[config.mk]
export PLATFORM = asap7
export DESIGN_NAME = pipe_hazard_ctrl_flat
export DESIGN_NICKNAME = d
export VERILOG_FILES = /design/src/rtl/pipe_hazard_ctrl_pkg.sv /design/src/rtl/pipe_hazard_ctrl_if.sv /design/src/rtl/pipe_hazard_ctrl_wait_timer.sv /design/src/rtl/pipe_hazard_ctrl.sv /design/src/flat_wrapper.sv
export SDC_FILE = /design/constraint.sdc
export NUM_CORES = 1
export LEC_CHECK = 0
export BUFFER_PORTS_ARGS = -buffer_cell BUFx2_ASAP7_75t_R
export CORE_MARGIN = 1
export CORE_UTILIZATION = 45
export CORNER = BC
export DETAILED_ROUTE_END_ITERATION = 12
export PLACE_DENSITY = 0.69
export SETUP_SLACK_MARGIN = 20.0
export SYNTH_ARGS = -nofsm -noshare
export SYNTH_HDL_FRONTEND = slang
export SYNTH_SLANG_ARGS = --single-unit
[constraint.sdc]
# times in ps, capacitances in fF
create_clock -name clk -period 260 [get_ports clk]
set_clock_uncertainty 5 [all_clocks]
set_input_delay 26 -clock clk [delete_from_list [all_inputs] [get_ports clk]]
set_output_delay 26 -clock clk [all_outputs]
set_load 2 [all_outputs]
[src/rtl/pipe_hazard_ctrl_pkg.sv]
// Shared definitions for the decode->execute hazard controller: state encoding
// and the operand-forwarding match helper.
package pipe_hazard_ctrl_pkg;

  typedef enum logic [1:0] {
    ST_RUN   = 2'd0,
    ST_WAIT  = 2'd1,
    ST_FLUSH = 2'd2,
    ST_ERR   = 2'd3
  } state_t;

  localparam int REG_W = 5;

  // x0 is hardwired to zero, so a write to it must never be forwarded.
  function automatic logic fwd_match(input logic             valid,
                                     input logic             reg_write,
                                     input logic [REG_W-1:0] rd,
                                     input logic [REG_W-1:0] rs);
    return valid & reg_write & (rd != '0) & (rd == rs);
  endfunction

endpackage

[src/rtl/pipe_hazard_ctrl_if.sv]
// Pipeline <-> hazard controller signal bundle. The pipeline is the master
// (drives execute/decode status and the memory ack); the controller is the slave.
interface pipe_hazard_ctrl_if #(
  parameter int CNT_W = 32
);
  import pipe_hazard_ctrl_pkg::*;

  logic             ex_valid;
  logic             ex_load;
  logic             ex_store;
  logic             ex_reg_write;
  logic [REG_W-1:0] ex_rd;
  logic             ex_branch_taken;
  logic             ex_next_sel;
  logic [REG_W-1:0] id_rs1;
  logic [REG_W-1:0] id_rs2;
  logic             dmem_ack;

  logic             pc_en;
  logic             pipe_en;
  logic             pipe_flush;
  logic             dmem_req;
  logic             fwd_a;
  logic             fwd_b;
  logic             mem_timeout;
  logic [CNT_W-1:0] stall_cnt;

  modport master (
    output ex_valid, ex_load, ex_store, ex_reg_write, ex_rd,
           ex_branch_taken, ex_next_sel, id_rs1, id_rs2, dmem_ack,
    input  pc_en, pipe_en, pipe_flush, dmem_req, fwd_a, fwd_b,
           mem_timeout, stall_cnt
  );

  modport slave (
    input  ex_valid, ex_load, ex_store, ex_reg_write, ex_rd,
           ex_branch_taken, ex_next_sel, id_rs1, id_rs2, dmem_ack,
    output pc_en, pipe_en, pipe_flush, dmem_req, fwd_a, fwd_b,
           mem_timeout, stall_cnt
  );

endinterface

[src/rtl/pipe_hazard_ctrl_wait_timer.sv]
// Loadable up/down counter with a terminal-value flag; used both for the
// dmem wait count and for the branch-penalty countdown.
module pipe_hazard_ctrl_wait_timer #(
  parameter int           W        = 4,
  parameter bit           COUNT_UP = 1'b1,
  parameter logic [W-1:0] TERM     = '0
) (
  input  logic         clk,
  input  logic         rst,
  input  logic         load,
  input  logic [W-1:0] load_val,
  input  logic         en,
  output logic         term
);

  logic [W-1:0] cnt_reg;

  always_ff @(posedge clk or negedge rst) begin
    if (!rst) begin
      cnt_reg <= '0;
    end else if (load) begin
      cnt_reg <= load_val;
    end else if (en) begin
      cnt_reg <= COUNT_UP ? cnt_reg + 1'b1 : cnt_reg - 1'b1;
    end
  end

  assign term = (cnt_reg == TERM);

endmodule

[src/rtl/pipe_hazard_ctrl.sv]
// Decode->execute sequencing controller: stalls on outstanding dmem accesses,
// inserts bubbles after redirects, forwards execute results, tracks stalls.
module pipe_hazard_ctrl
  import pipe_hazard_ctrl_pkg::*;
#(
  parameter int MAX_WAIT       = 16,
  parameter int BRANCH_PENALTY = 1,
  parameter int CNT_W          = 32
) (
  input  logic               clk,
  input  logic               rst,
  pipe_hazard_ctrl_if.slave  bus
);

  localparam int              WAIT_W   = (MAX_WAIT < 2) ? 1 : $clog2(MAX_WAIT);
  localparam logic [WAIT_W-1:0] WAIT_TERM = WAIT_W'(MAX_WAIT - 1);
  localparam logic [2:0]      PEN_LOAD = 3'(BRANCH_PENALTY - 1);

  state_t           state_reg, state_next;
  logic             mem_timeout_reg;
  logic [CNT_W-1:0] stall_cnt_reg;

  logic mem, redirect;
  logic wait_term, pen_term;
  logic en_c, flush_c, req_c;

  assign mem      = bus.ex_valid & (bus.ex_load | bus.ex_store);
  assign redirect = bus.ex_valid & (bus.ex_branch_taken | bus.ex_next_sel);

  // Restarts from zero whenever not waiting, so each access gets a full budget.
  pipe_hazard_ctrl_wait_timer #(
    .W        (WAIT_W),
    .COUNT_UP (1'b1),
    .TERM     (WAIT_TERM)
  ) u_wait_timer (
    .clk      (clk),
    .rst      (rst),
    .load     ((state_reg != ST_WAIT) | bus.dmem_ack),
    .load_val ('0),
    .en       (state_reg == ST_WAIT),
    .term     (wait_term)
  );

  pipe_hazard_ctrl_wait_timer #(
    .W        (3),
    .COUNT_UP (1'b0),
    .TERM     (3'd1)
  ) u_pen_timer (
    .clk      (clk),
    .rst      (rst),
    .load     (state_reg == ST_RUN),
    .load_val (PEN_LOAD),
    .en       (state_reg == ST_FLUSH),
    .term     (pen_term)
  );

  always_comb begin
    state_next = state_reg;
    en_c       = 1'b0;
    flush_c    = 1'b0;
    req_c      = 1'b0;
    case (state_reg)
      ST_RUN: begin
        req_c = mem;
        // A memory op takes priority over a redirect on the same instruction.
        if (mem) begin
          if (bus.dmem_ack) begin
            en_c = 1'b1;
          end else begin
            state_next = ST_WAIT;
          end
        end else if (redirect) begin
          en_c    = 1'b1;
          flush_c = 1'b1;
          if (BRANCH_PENALTY > 1) begin
            state_next = ST_FLUSH;
          end
        end else begin
          en_c = 1'b1;
        end
      end
      ST_WAIT: begin
        req_c = 1'b1;
        if (bus.dmem_ack) begin
          en_c       = 1'b1;
          state_next = ST_RUN;
        end else if (wait_term) begin
          state_next = ST_ERR;
        end
      end
      ST_FLUSH: begin
        en_c    = 1'b1;
        flush_c = 1'b1;
        if (pen_term) begin
          state_next = ST_RUN;
        end
      end
      default: begin
        state_next = ST_ERR;
      end
    endcase
  end

  always_ff @(posedge clk or negedge rst) begin
    if (!rst) begin
      state_reg       <= ST_RUN;
      mem_timeout_reg <= 1'b0;
      stall_cnt_reg   <= '0;
    end else begin
      state_reg <= state_next;
      if (state_next == ST_ERR) begin
        mem_timeout_reg <= 1'b1;
      end
      if (!en_c && (stall_cnt_reg != '1)) begin
        stall_cnt_reg <= stall_cnt_reg + 1'b1;
      end
    end
  end

  // Outputs are forced to their safe values asynchronously while reset is low.
  assign bus.pc_en       = rst & en_c;
  assign bus.pipe_en     = rst & en_c;
  assign bus.pipe_flush  = ~rst | flush_c;
  assign bus.dmem_req    = rst & req_c;
  assign bus.fwd_a       = rst & fwd_match(bus.ex_valid, bus.ex_reg_write, bus.ex_rd, bus.id_rs1);
  assign bus.fwd_b       = rst & fwd_match(bus.ex_valid, bus.ex_reg_write, bus.ex_rd, bus.id_rs2);
  assign bus.mem_timeout = mem_timeout_reg;
  assign bus.stall_cnt   = stall_cnt_reg;

endmodule

[src/flat_wrapper.sv]
// flat-port wrapper written by rule: the top's interface ports become plain ports
module pipe_hazard_ctrl_flat import pipe_hazard_ctrl_pkg::*;
#(
  parameter int MAX_WAIT       = 16,
  parameter int BRANCH_PENALTY = 1,
  parameter int CNT_W          = 32
)
  (clk, rst, bus_ex_valid, bus_ex_load, bus_ex_store, bus_ex_reg_write, bus_ex_rd, bus_ex_branch_taken, bus_ex_next_sel, bus_id_rs1, bus_id_rs2, bus_dmem_ack, bus_pc_en, bus_pipe_en, bus_pipe_flush, bus_dmem_req, bus_fwd_a, bus_fwd_b, bus_mem_timeout, bus_stall_cnt);
  pipe_hazard_ctrl_if #(.CNT_W(CNT_W)) bus_i ();
  input  logic clk;
  input  logic rst;
  input wire logic [$bits(bus_i.ex_valid)-1:0] bus_ex_valid;
  input wire logic [$bits(bus_i.ex_load)-1:0] bus_ex_load;
  input wire logic [$bits(bus_i.ex_store)-1:0] bus_ex_store;
  input wire logic [$bits(bus_i.ex_reg_write)-1:0] bus_ex_reg_write;
  input wire logic [$bits(bus_i.ex_rd)-1:0] bus_ex_rd;
  input wire logic [$bits(bus_i.ex_branch_taken)-1:0] bus_ex_branch_taken;
  input wire logic [$bits(bus_i.ex_next_sel)-1:0] bus_ex_next_sel;
  input wire logic [$bits(bus_i.id_rs1)-1:0] bus_id_rs1;
  input wire logic [$bits(bus_i.id_rs2)-1:0] bus_id_rs2;
  input wire logic [$bits(bus_i.dmem_ack)-1:0] bus_dmem_ack;
  output wire logic [$bits(bus_i.pc_en)-1:0] bus_pc_en;
  output wire logic [$bits(bus_i.pipe_en)-1:0] bus_pipe_en;
  output wire logic [$bits(bus_i.pipe_flush)-1:0] bus_pipe_flush;
  output wire logic [$bits(bus_i.dmem_req)-1:0] bus_dmem_req;
  output wire logic [$bits(bus_i.fwd_a)-1:0] bus_fwd_a;
  output wire logic [$bits(bus_i.fwd_b)-1:0] bus_fwd_b;
  output wire logic [$bits(bus_i.mem_timeout)-1:0] bus_mem_timeout;
  output wire logic [$bits(bus_i.stall_cnt)-1:0] bus_stall_cnt;
  assign bus_i.ex_valid = bus_ex_valid;
  assign bus_i.ex_load = bus_ex_load;
  assign bus_i.ex_store = bus_ex_store;
  assign bus_i.ex_reg_write = bus_ex_reg_write;
  assign bus_i.ex_rd = bus_ex_rd;
  assign bus_i.ex_branch_taken = bus_ex_branch_taken;
  assign bus_i.ex_next_sel = bus_ex_next_sel;
  assign bus_i.id_rs1 = bus_id_rs1;
  assign bus_i.id_rs2 = bus_id_rs2;
  assign bus_i.dmem_ack = bus_dmem_ack;
  assign bus_pc_en = bus_i.pc_en;
  assign bus_pipe_en = bus_i.pipe_en;
  assign bus_pipe_flush = bus_i.pipe_flush;
  assign bus_dmem_req = bus_i.dmem_req;
  assign bus_fwd_a = bus_i.fwd_a;
  assign bus_fwd_b = bus_i.fwd_b;
  assign bus_mem_timeout = bus_i.mem_timeout;
  assign bus_stall_cnt = bus_i.stall_cnt;
  pipe_hazard_ctrl #(.MAX_WAIT(MAX_WAIT), .BRANCH_PENALTY(BRANCH_PENALTY), .CNT_W(CNT_W)) u_core (.clk(clk), .rst(rst), .bus(bus_i));
endmodule
==> impl_summary.txt, run 1 <==
----------------------------------------------------
[Status]
  Run status ... complete, no violations

[STA]
  Max-slew violation total from the final report ... 0
  Min setup slack post-route ... 25.9 ps
  Achievable frequency ... 4270 MHz
  RSZ-0062 raised after global routing ... no
  Transition time at the pin with the least slew margin ... 108 ps
  Fin crit share ... 0.900
  Final count of negative-setup-slack endpoints ... 0
  Final hold violation count ... 0
  Slew Limit Headroom ... 0.662
  Min cycle time layout ... 234 ps
  Hold Slack ... a little under 2 ps
  Final total negative setup slack ... 0 ps

[Clock tree]
  TritonCTS clock tree ... built
  Clock latency of the later-clocked register in the worst-skew pair ... 39 ps
  # clock sinks ... 42
  Clock slew seen by the registers of the worst setup and hold paths ... roughly 26 ps
  Level count of the clock H-tree ... 2
  Cell at the root of the clock tree ... BUFx2_ASAP7_75t_R
  CTS Buffer Depth ... 2
  CTS buffer count ... 5

[Die]
  Num rows ... 32
  Starting Density ... 0.464
  Core Footprint ... roughly 77 sq um
  Chip Height ... 10.9 um
  Die footprint ... 118 sq um
  Die Wd ... 10.9 um
  Number of placed I/O pins ... 63

[Critical path]
  Worst endpoint data arrival time ... between 200 and 300 ps
  Endpoint type of the worst setup path ... flop
  Req. time, crit path ... approximately 280 ps
  Critical path class ... flop to flop
  Startpoint type of the worst setup path ... flop
  Maximum fanout count along the critical path ... 5

[Routing]
  Routed wire length per instance ... about 1.6 um
  Drt drc ... 0
  Detailed-router iteration count before antenna repair ... 3
  Total via count after detailed routing ... roughly 2.6k
  Via-to-Cell Ratio ... slightly above 6
  Count of antenna-violating nets left after detailed routing ... 0
  Initial detailed-routing violation count ... between 40 and 50
  Post-detailed-routing wire length ... 681 um

[Placed design]
  Number of input and output port buffers inserted ... 62
  Routability cong. ... 0.528
  Worst setup slack before clock tree synthesis ... 27.3 ps
  HPWL after detailed placement ... 538 um

[Pwr]
  Power density over the cells ... 9560 nW/um^2
  Leakage component of the power ... 0.0236 uW
  IR Drop Worst-Case VDD ... between 3 and 4 mV
  Post-route total power ... 430 uW

[Global route]
  First-pass GRT wire length ... between 1000 and 1500 um
  Global-route congestion overflow total ... 0
  Overall fraction of global-route tracks in use ... 0.0710
  Pin count of the biggest net entering global routing ... between 40 and 50
  Via count of the first global-routing pass ... 2516

[Synthesis]
  Post-synth top flop ... DFFASRHQNx1_ASAP7_75t_R
  Yosys cell types ... 31
  Synthesis warning total ... 1
  Number of instances in the synthesized netlist ... 240
  Area share of the largest cell type after synthesis ... 0.448
  Cell area after synthesis ... between 30 and 40 sq um
  Synth Register Bits ... 42
  Part of the Yosys area used for sequential elements ... 0.448
  Proportion of register bits with asynchronous set or reset after synthesis ... 1.00
  Mean cell area of the mapped netlist ... approximately 0.15 sq um
  Dominant cell type by area after synthesis ... DFFASRHQNx1_ASAP7_75t_R
  Leading cell types by total area after synthesis ... DFFASRHQNx1_ASAP7_75t_R (45%), XNOR2x2_ASAP7_75t_R (11%), OR3x1_ASAP7_75t_R (5.2%)

[Layout]
  Area added between synthesis and finish ... 26.7%
  Flip-flop count of the largest register, all copies and words added ... 32
  Final #Nets ... 383
  Number of fill cells ... 437
  Ratio of cells with drive above 1 in the final layout ... 0.390
  Antenna diode instance count ... 0

[Run]
  MaxCap Viol Count ... 0

[Worst hold path]
  Class of the most critical hold timing path ... primary input to async pin

----------------------------------------------------
==> metrics by stage <==
stage	utilization	instance area, sq um	std cells
final	0.588	45.0	423
after global routing	0.588	45.0	423
after CTS	0.583	44.6	418
after detailed placement	0.573	43.8	408
after global placement	0.573	43.8	408
after floorplan	-	37.3	281
==> synth_stat cells, types with 2 or more instances <==
cell                     count
OR4x1_ASAP7_75t_R           17
OA211x2_ASAP7_75t_R          5
BUFx2_ASAP7_75t_R            4
OA21x2_ASAP7_75t_R           7
AND3x1_ASAP7_75t_R           5
AND4x1_ASAP7_75t_R           4
OR3x1_ASAP7_75t_R           21
AO21x1_ASAP7_75t_R           5
AND2x2_ASAP7_75t_R           4
XNOR2x1_ASAP7_75t_R          5
NOR2x1_ASAP7_75t_R           9
OR5x1_ASAP7_75t_R            8
NOR3x1_ASAP7_75t_R           4
BUFx3_ASAP7_75t_R            3
NAND2x1_ASAP7_75t_R          4
XOR2x2_ASAP7_75t_R           2
XNOR2x2_ASAP7_75t_R         25
OR2x2_ASAP7_75t_R            4
AOI22x1_ASAP7_75t_R          2
OAI21x1_ASAP7_75t_R          7
OR4x2_ASAP7_75t_R            4
INVx1_ASAP7_75t_R           41
DFFASRHQNx1_ASAP7_75t_R     42
==> repair_timing <==
item,in CTS,in global routing
setup endpoints to repair,2,4
gates resized for setup,0,0
hold buffers,2,0
pin swaps,0,2
setup buffers,1,5
hold endpoints to repair,2,0
==> where the power goes <==
part	leakage [uW]	internal [uW]	switching, uW	total, uW
clock network	0.000304	35.9	73.3	109
registers	0.00440	172	10.5	182
logic	0.0189	75.6	63.3	139
total	0.0236	283	147	430
==> path summary, 6_finish.rpt <==
kind / from / end / slack [ps] / cells after the start
max in group asynchronous: rst / u_core.bus.stall_cnt[0] / 199 / 3
min in group clk: bus_dmem_ack / u_core.state_reg[0] / 3 / 4
setup reg to reg: u_core.bus.stall_cnt[3] / u_core.bus.stall_cnt[30] / 26 / 5
hold reg to reg: u_core.bus.stall_cnt[31] / u_core.bus.stall_cnt[31] / 34 / 1
setup / recovery: u_core.bus.stall_cnt[3] / u_core.bus.stall_cnt[30] / 26 / 5
hold / removal: rst / u_core.u_pen_timer.cnt_reg[1] / 2 / 3
==> area by class of cell <==
cell class,count,area [sq um],area share
multi-input cells,148,17.1,0.380
flip-flops and latches,42,15.9,0.354
repair buffers,79,5.98,0.133
well taps,64,1.87,0.0415
tie cells,42,1.84,0.0408
inverters,41,1.79,0.0398
clock buffers,7,0.510,0.0113
==> cell families (layout without fill, tap and decap cells) <==
logic type	count (synthesis)	in the layout	share of synthesized area
flip-flops	42	42	0.448
buffers and inverters	49	127	0.0693
other	1	42	0.00123
AND/OR/NAND/NOR	87	87	0.244
XOR/XNOR	32	32	0.146
AO/OA/AOI/OAI	29	29	0.0911
==> routing by layer <==
metal	global-route usage	routed length (um)	vias up
M7	0	0	-
M6	0	0	0
M5	0.0313	40	0
M4	0.0288	61	51
M3	0.134	326	155
M2	0.156	252	1428
M1	-	-	1004
==> critical path, cell delays in order (launching register included) <==
cell                     delay, ps
DFFASRHQNx1_ASAP7_75t_R         49
OR5x2_ASAP7_75t_R               47
OR3x2_ASAP7_75t_R               31
OR4x1_ASAP7_75t_R               37
OR4x2_ASAP7_75t_R               40
XNOR2x1_ASAP7_75t_R             11
==> placed cells by master, fill, tap and decap left out <==
| cell | synthesis | final |
|---|---|---|
| AO22x1_ASAP7_75t_R | 1 | 1 |
| XNOR2x1_ASAP7_75t_R | 5 | 5 |
| NAND2x1_ASAP7_75t_R | 4 | 4 |
| OR3x4_ASAP7_75t_R | 1 | 1 |
| NOR2x1_ASAP7_75t_R | 9 | 9 |
| OA211x2_ASAP7_75t_R | 5 | 5 |
| OA21x2_ASAP7_75t_R | 7 | 7 |
| AND4x1_ASAP7_75t_R | 4 | 4 |
| AND3x1_ASAP7_75t_R | 5 | 5 |
| XOR2x2_ASAP7_75t_R | 2 | 2 |
| AOI22x1_ASAP7_75t_R | 2 | 2 |
| OAI21x1_ASAP7_75t_R | 7 | 7 |
| XNOR2x2_ASAP7_75t_R | 25 | 25 |
| OR5x2_ASAP7_75t_R | 1 | 1 |
| INVx1_ASAP7_75t_R | 41 | 41 |
| OR2x2_ASAP7_75t_R | 4 | 4 |
| OR3x1_ASAP7_75t_R | 21 | 21 |
| OR3x2_ASAP7_75t_R | 1 | 1 |
| OR5x1_ASAP7_75t_R | 8 | 8 |
| NOR3x1_ASAP7_75t_R | 4 | 4 |
| AO21x1_ASAP7_75t_R | 5 | 5 |
| OR4x2_ASAP7_75t_R | 4 | 4 |
| TIEHIx1_ASAP7_75t_R | 1 | 42 |
| BUFx3_ASAP7_75t_R | 3 | 15 |
| AND2x2_ASAP7_75t_R | 4 | 4 |
| AOI21x1_ASAP7_75t_R | 1 | 1 |
| OAI22x1_ASAP7_75t_R | 1 | 1 |
| OR4x1_ASAP7_75t_R | 17 | 17 |
| DFFASRHQNx1_ASAP7_75t_R | 42 | 42 |
| BUFx2_ASAP7_75t_R | 4 | 71 |
(Power assumes the default switching activity.)
==> run 2: changes to the inputs <==
--- a/constraint.sdc
+++ b/constraint.sdc
@@ -5,2 +5,2 @@
 set_output_delay 26 -clock clk [all_outputs]
-set_load 2 [all_outputs]
+set_load 5 [all_outputs]
==> impl_summary.txt, run 2 (synthesized netlist as in run 1, its figures left out) <==
----------------------------------------------------
[Routing]
  Routed wire length per instance ... 1.61 um
  Count of antenna-violating nets left after detailed routing ... 0
  Total via count after detailed routing ... approximately 2.6k
  Initial detailed-routing violation count ... 98
  Drt drc ... 0
  Detailed-router iteration count before antenna repair ... 2
  Post-detailed-routing wire length ... 682 um
  Via-to-Cell Ratio ... 6.25

[Die]
  Num rows ... 32
  Chip Height ... around 11 um
  Core Footprint ... 76.5 sq um
  Die Wd ... 10.9 um
  Number of placed I/O pins ... 63
  Starting Density ... 0.464
  Die footprint ... 118 sq um

[Critical path]
  Req. time, crit path ... ~280 ps
  Start point of the critical path ... u_core.bus.stall_cnt[7]
  Register-to-register setup slack ... 26 ps
  Critical path class ... flop to flop
  Worst r2r src ... u_core.bus.stall_cnt[7]
  Endpoint type of the worst setup path ... flop
  Startpoint type of the worst setup path ... flop
  Maximum fanout count along the critical path ... 5
  Worst endpoint data arrival time ... approximately 260 ps

[STA]
  Min cycle time layout ... 234 ps
  Max-slew violation total from the final report ... 0
  Final hold violation count ... 0
  Min setup slack post-route ... 25.9 ps
  Fin crit share ... 0.901
  RSZ-0062 raised after global routing ... no
  Final count of negative-setup-slack endpoints ... 0
  Transition time at the pin with the least slew margin ... around 100 ps
  Slew Limit Headroom ... 0.687
  Final total negative setup slack ... 0 ps
  Achievable frequency ... 4270 MHz

[Placed design]
  Worst setup slack before clock tree synthesis ... 27.1 ps
  Routability cong. ... 0.528
  HPWL after detailed placement ... 539 um
  Placed cell count ... 408
  Number of input and output port buffers inserted ... 62

[Layout]
  Top library cells by usage in the layout, fill and taps aside ... BUFx2_ASAP7_75t_R (70), DFFASRHQNx1_ASAP7_75t_R (42), TIEHIx1_ASAP7_75t_R (42), INVx1_ASAP7_75t_R (41), XNOR2x2_ASAP7_75t_R (25)
  Area added between synthesis and finish ... 27.4%
  Finished Core Util ... 0.591
  Final #Nets ... 382
  Sequential cell area ... 15.9 sq um
  Number of fill cells ... 445
  Antenna diode instance count ... 0
  Final cell count without fillers ... ~420
  Most common cell after layout, fill and taps aside ... BUFx2_ASAP7_75t_R
  Ratio of cells with drive above 1 in the final layout ... 0.390
  Flip-flop count of the largest register, all copies and words added ... 32
  Area taken by multi-input logic gates ... 17.1 sq um

[Pwr]
  IR Drop Worst-Case VDD ... 3.16 mV
  Switching component of the power ... 166 uW
  Sequential cell fraction of total power ... 0.379
  Power share of the clock group ... 0.315
  Post-route total power ... 481 uW
  Sw Ratio ... 0.345
  Internal ... roughly 320 uW
  Leakage component of the power ... 0.0240 uW
  Combinational fraction of design power ... 0.306
  Power density over the cells ... ~11000 nW/um^2

[Global route]
  Overall fraction of global-route tracks in use ... 0.0716
  Via count of the first global-routing pass ... 2558
  Pin count of the biggest net entering global routing ... 41
  First-pass GRT wire length ... 1140 um
  Global-route congestion overflow total ... 0

[Clock tree]
  Clock latency of the later-clocked register in the worst-skew pair ... about 40 ps
  Level count of the clock H-tree ... 2
  CTS Buffer Depth ... 2
  CTS buffer count ... 5
  TritonCTS clock tree ... built
  Clock slew seen by the registers of the worst setup and hold paths ... about 27 ps
  Resize count post-CTS ... 0
  # clock sinks ... 42
  Cell at the root of the clock tree ... BUFx2_ASAP7_75t_R

[Status]
  Run status ... complete, no violations

[Run]
  MaxCap Viol Count ... 0

[Worst hold path]
  Class of the most critical hold timing path ... primary input to async pin

----------------------------------------------------
-- run 2: what timing repair did --
action / CTS / global route
setup buffers: 2 / 3
hold buffers: 2 / 0
pin swaps: 0 / 2
hold endpoints to repair: 2 / 0
setup endpoints to repair: 2 / 6
-- run 2: path summary, 6_finish.rpt --
kind / endpoint / cells past startpoint
setup / recovery: u_core.bus.stall_cnt[31] / 5
hold / removal: u_core.u_pen_timer.cnt_reg[1] / 3
setup reg to reg: u_core.bus.stall_cnt[31] / 5
hold reg to reg: u_core.bus.stall_cnt[31] / 1
max in group asynchronous: u_core.bus.stall_cnt[21] / 3
min in group clk: u_core.state_reg[0] / 4
-- run 2: area by class of cell --
class                      count  area share
multi-input combinational    148       0.378
sequential                    42       0.352
timing repair buffer          78       0.130
tap                           64      0.0412
tie                           42      0.0406
inverter                      41      0.0396
clock buffer                   8      0.0187
-- run 2: power by group through the flow --
stage / clock (uW) / combinational (uW) / sequential (uW)
finish: 152 / 147 / 182
global placement: 0 / 136 / 189
global route: 159 / 153 / 183
floorplan: 0 / 91.2 / 191
CTS: 153 / 138 / 184
detailed placement: 0 / 137 / 189
-- run 2: metal layers --
metal	vias to the layer above	routed length (um)	GRT usage
M1	1004	-	-
M2	1441	255	0.158
M3	146	333	0.138
M4	51	53	0.0254
M5	0	39	0.0309
M6	0	0	0
M7	-	0	0
-- run 2: stage by stage --
step,hold slack [ps],cell area (sq um)
floorplan,4.10,37.3
global placement,26.5,43.8
detailed placement,26.4,43.8
CTS,1.17,45.0
global route,1.69,45.3
finish,1.66,45.3
-- run 2: worst max-delay path: stages (launching register included) --
cell,delay [ps]
DFFASRHQNx1_ASAP7_75t_R,58
OR4x1_ASAP7_75t_R,38
OR3x2_ASAP7_75t_R,32
OR4x1_ASAP7_75t_R,37
OR4x2_ASAP7_75t_R,40
OAI21x1_ASAP7_75t_R,11
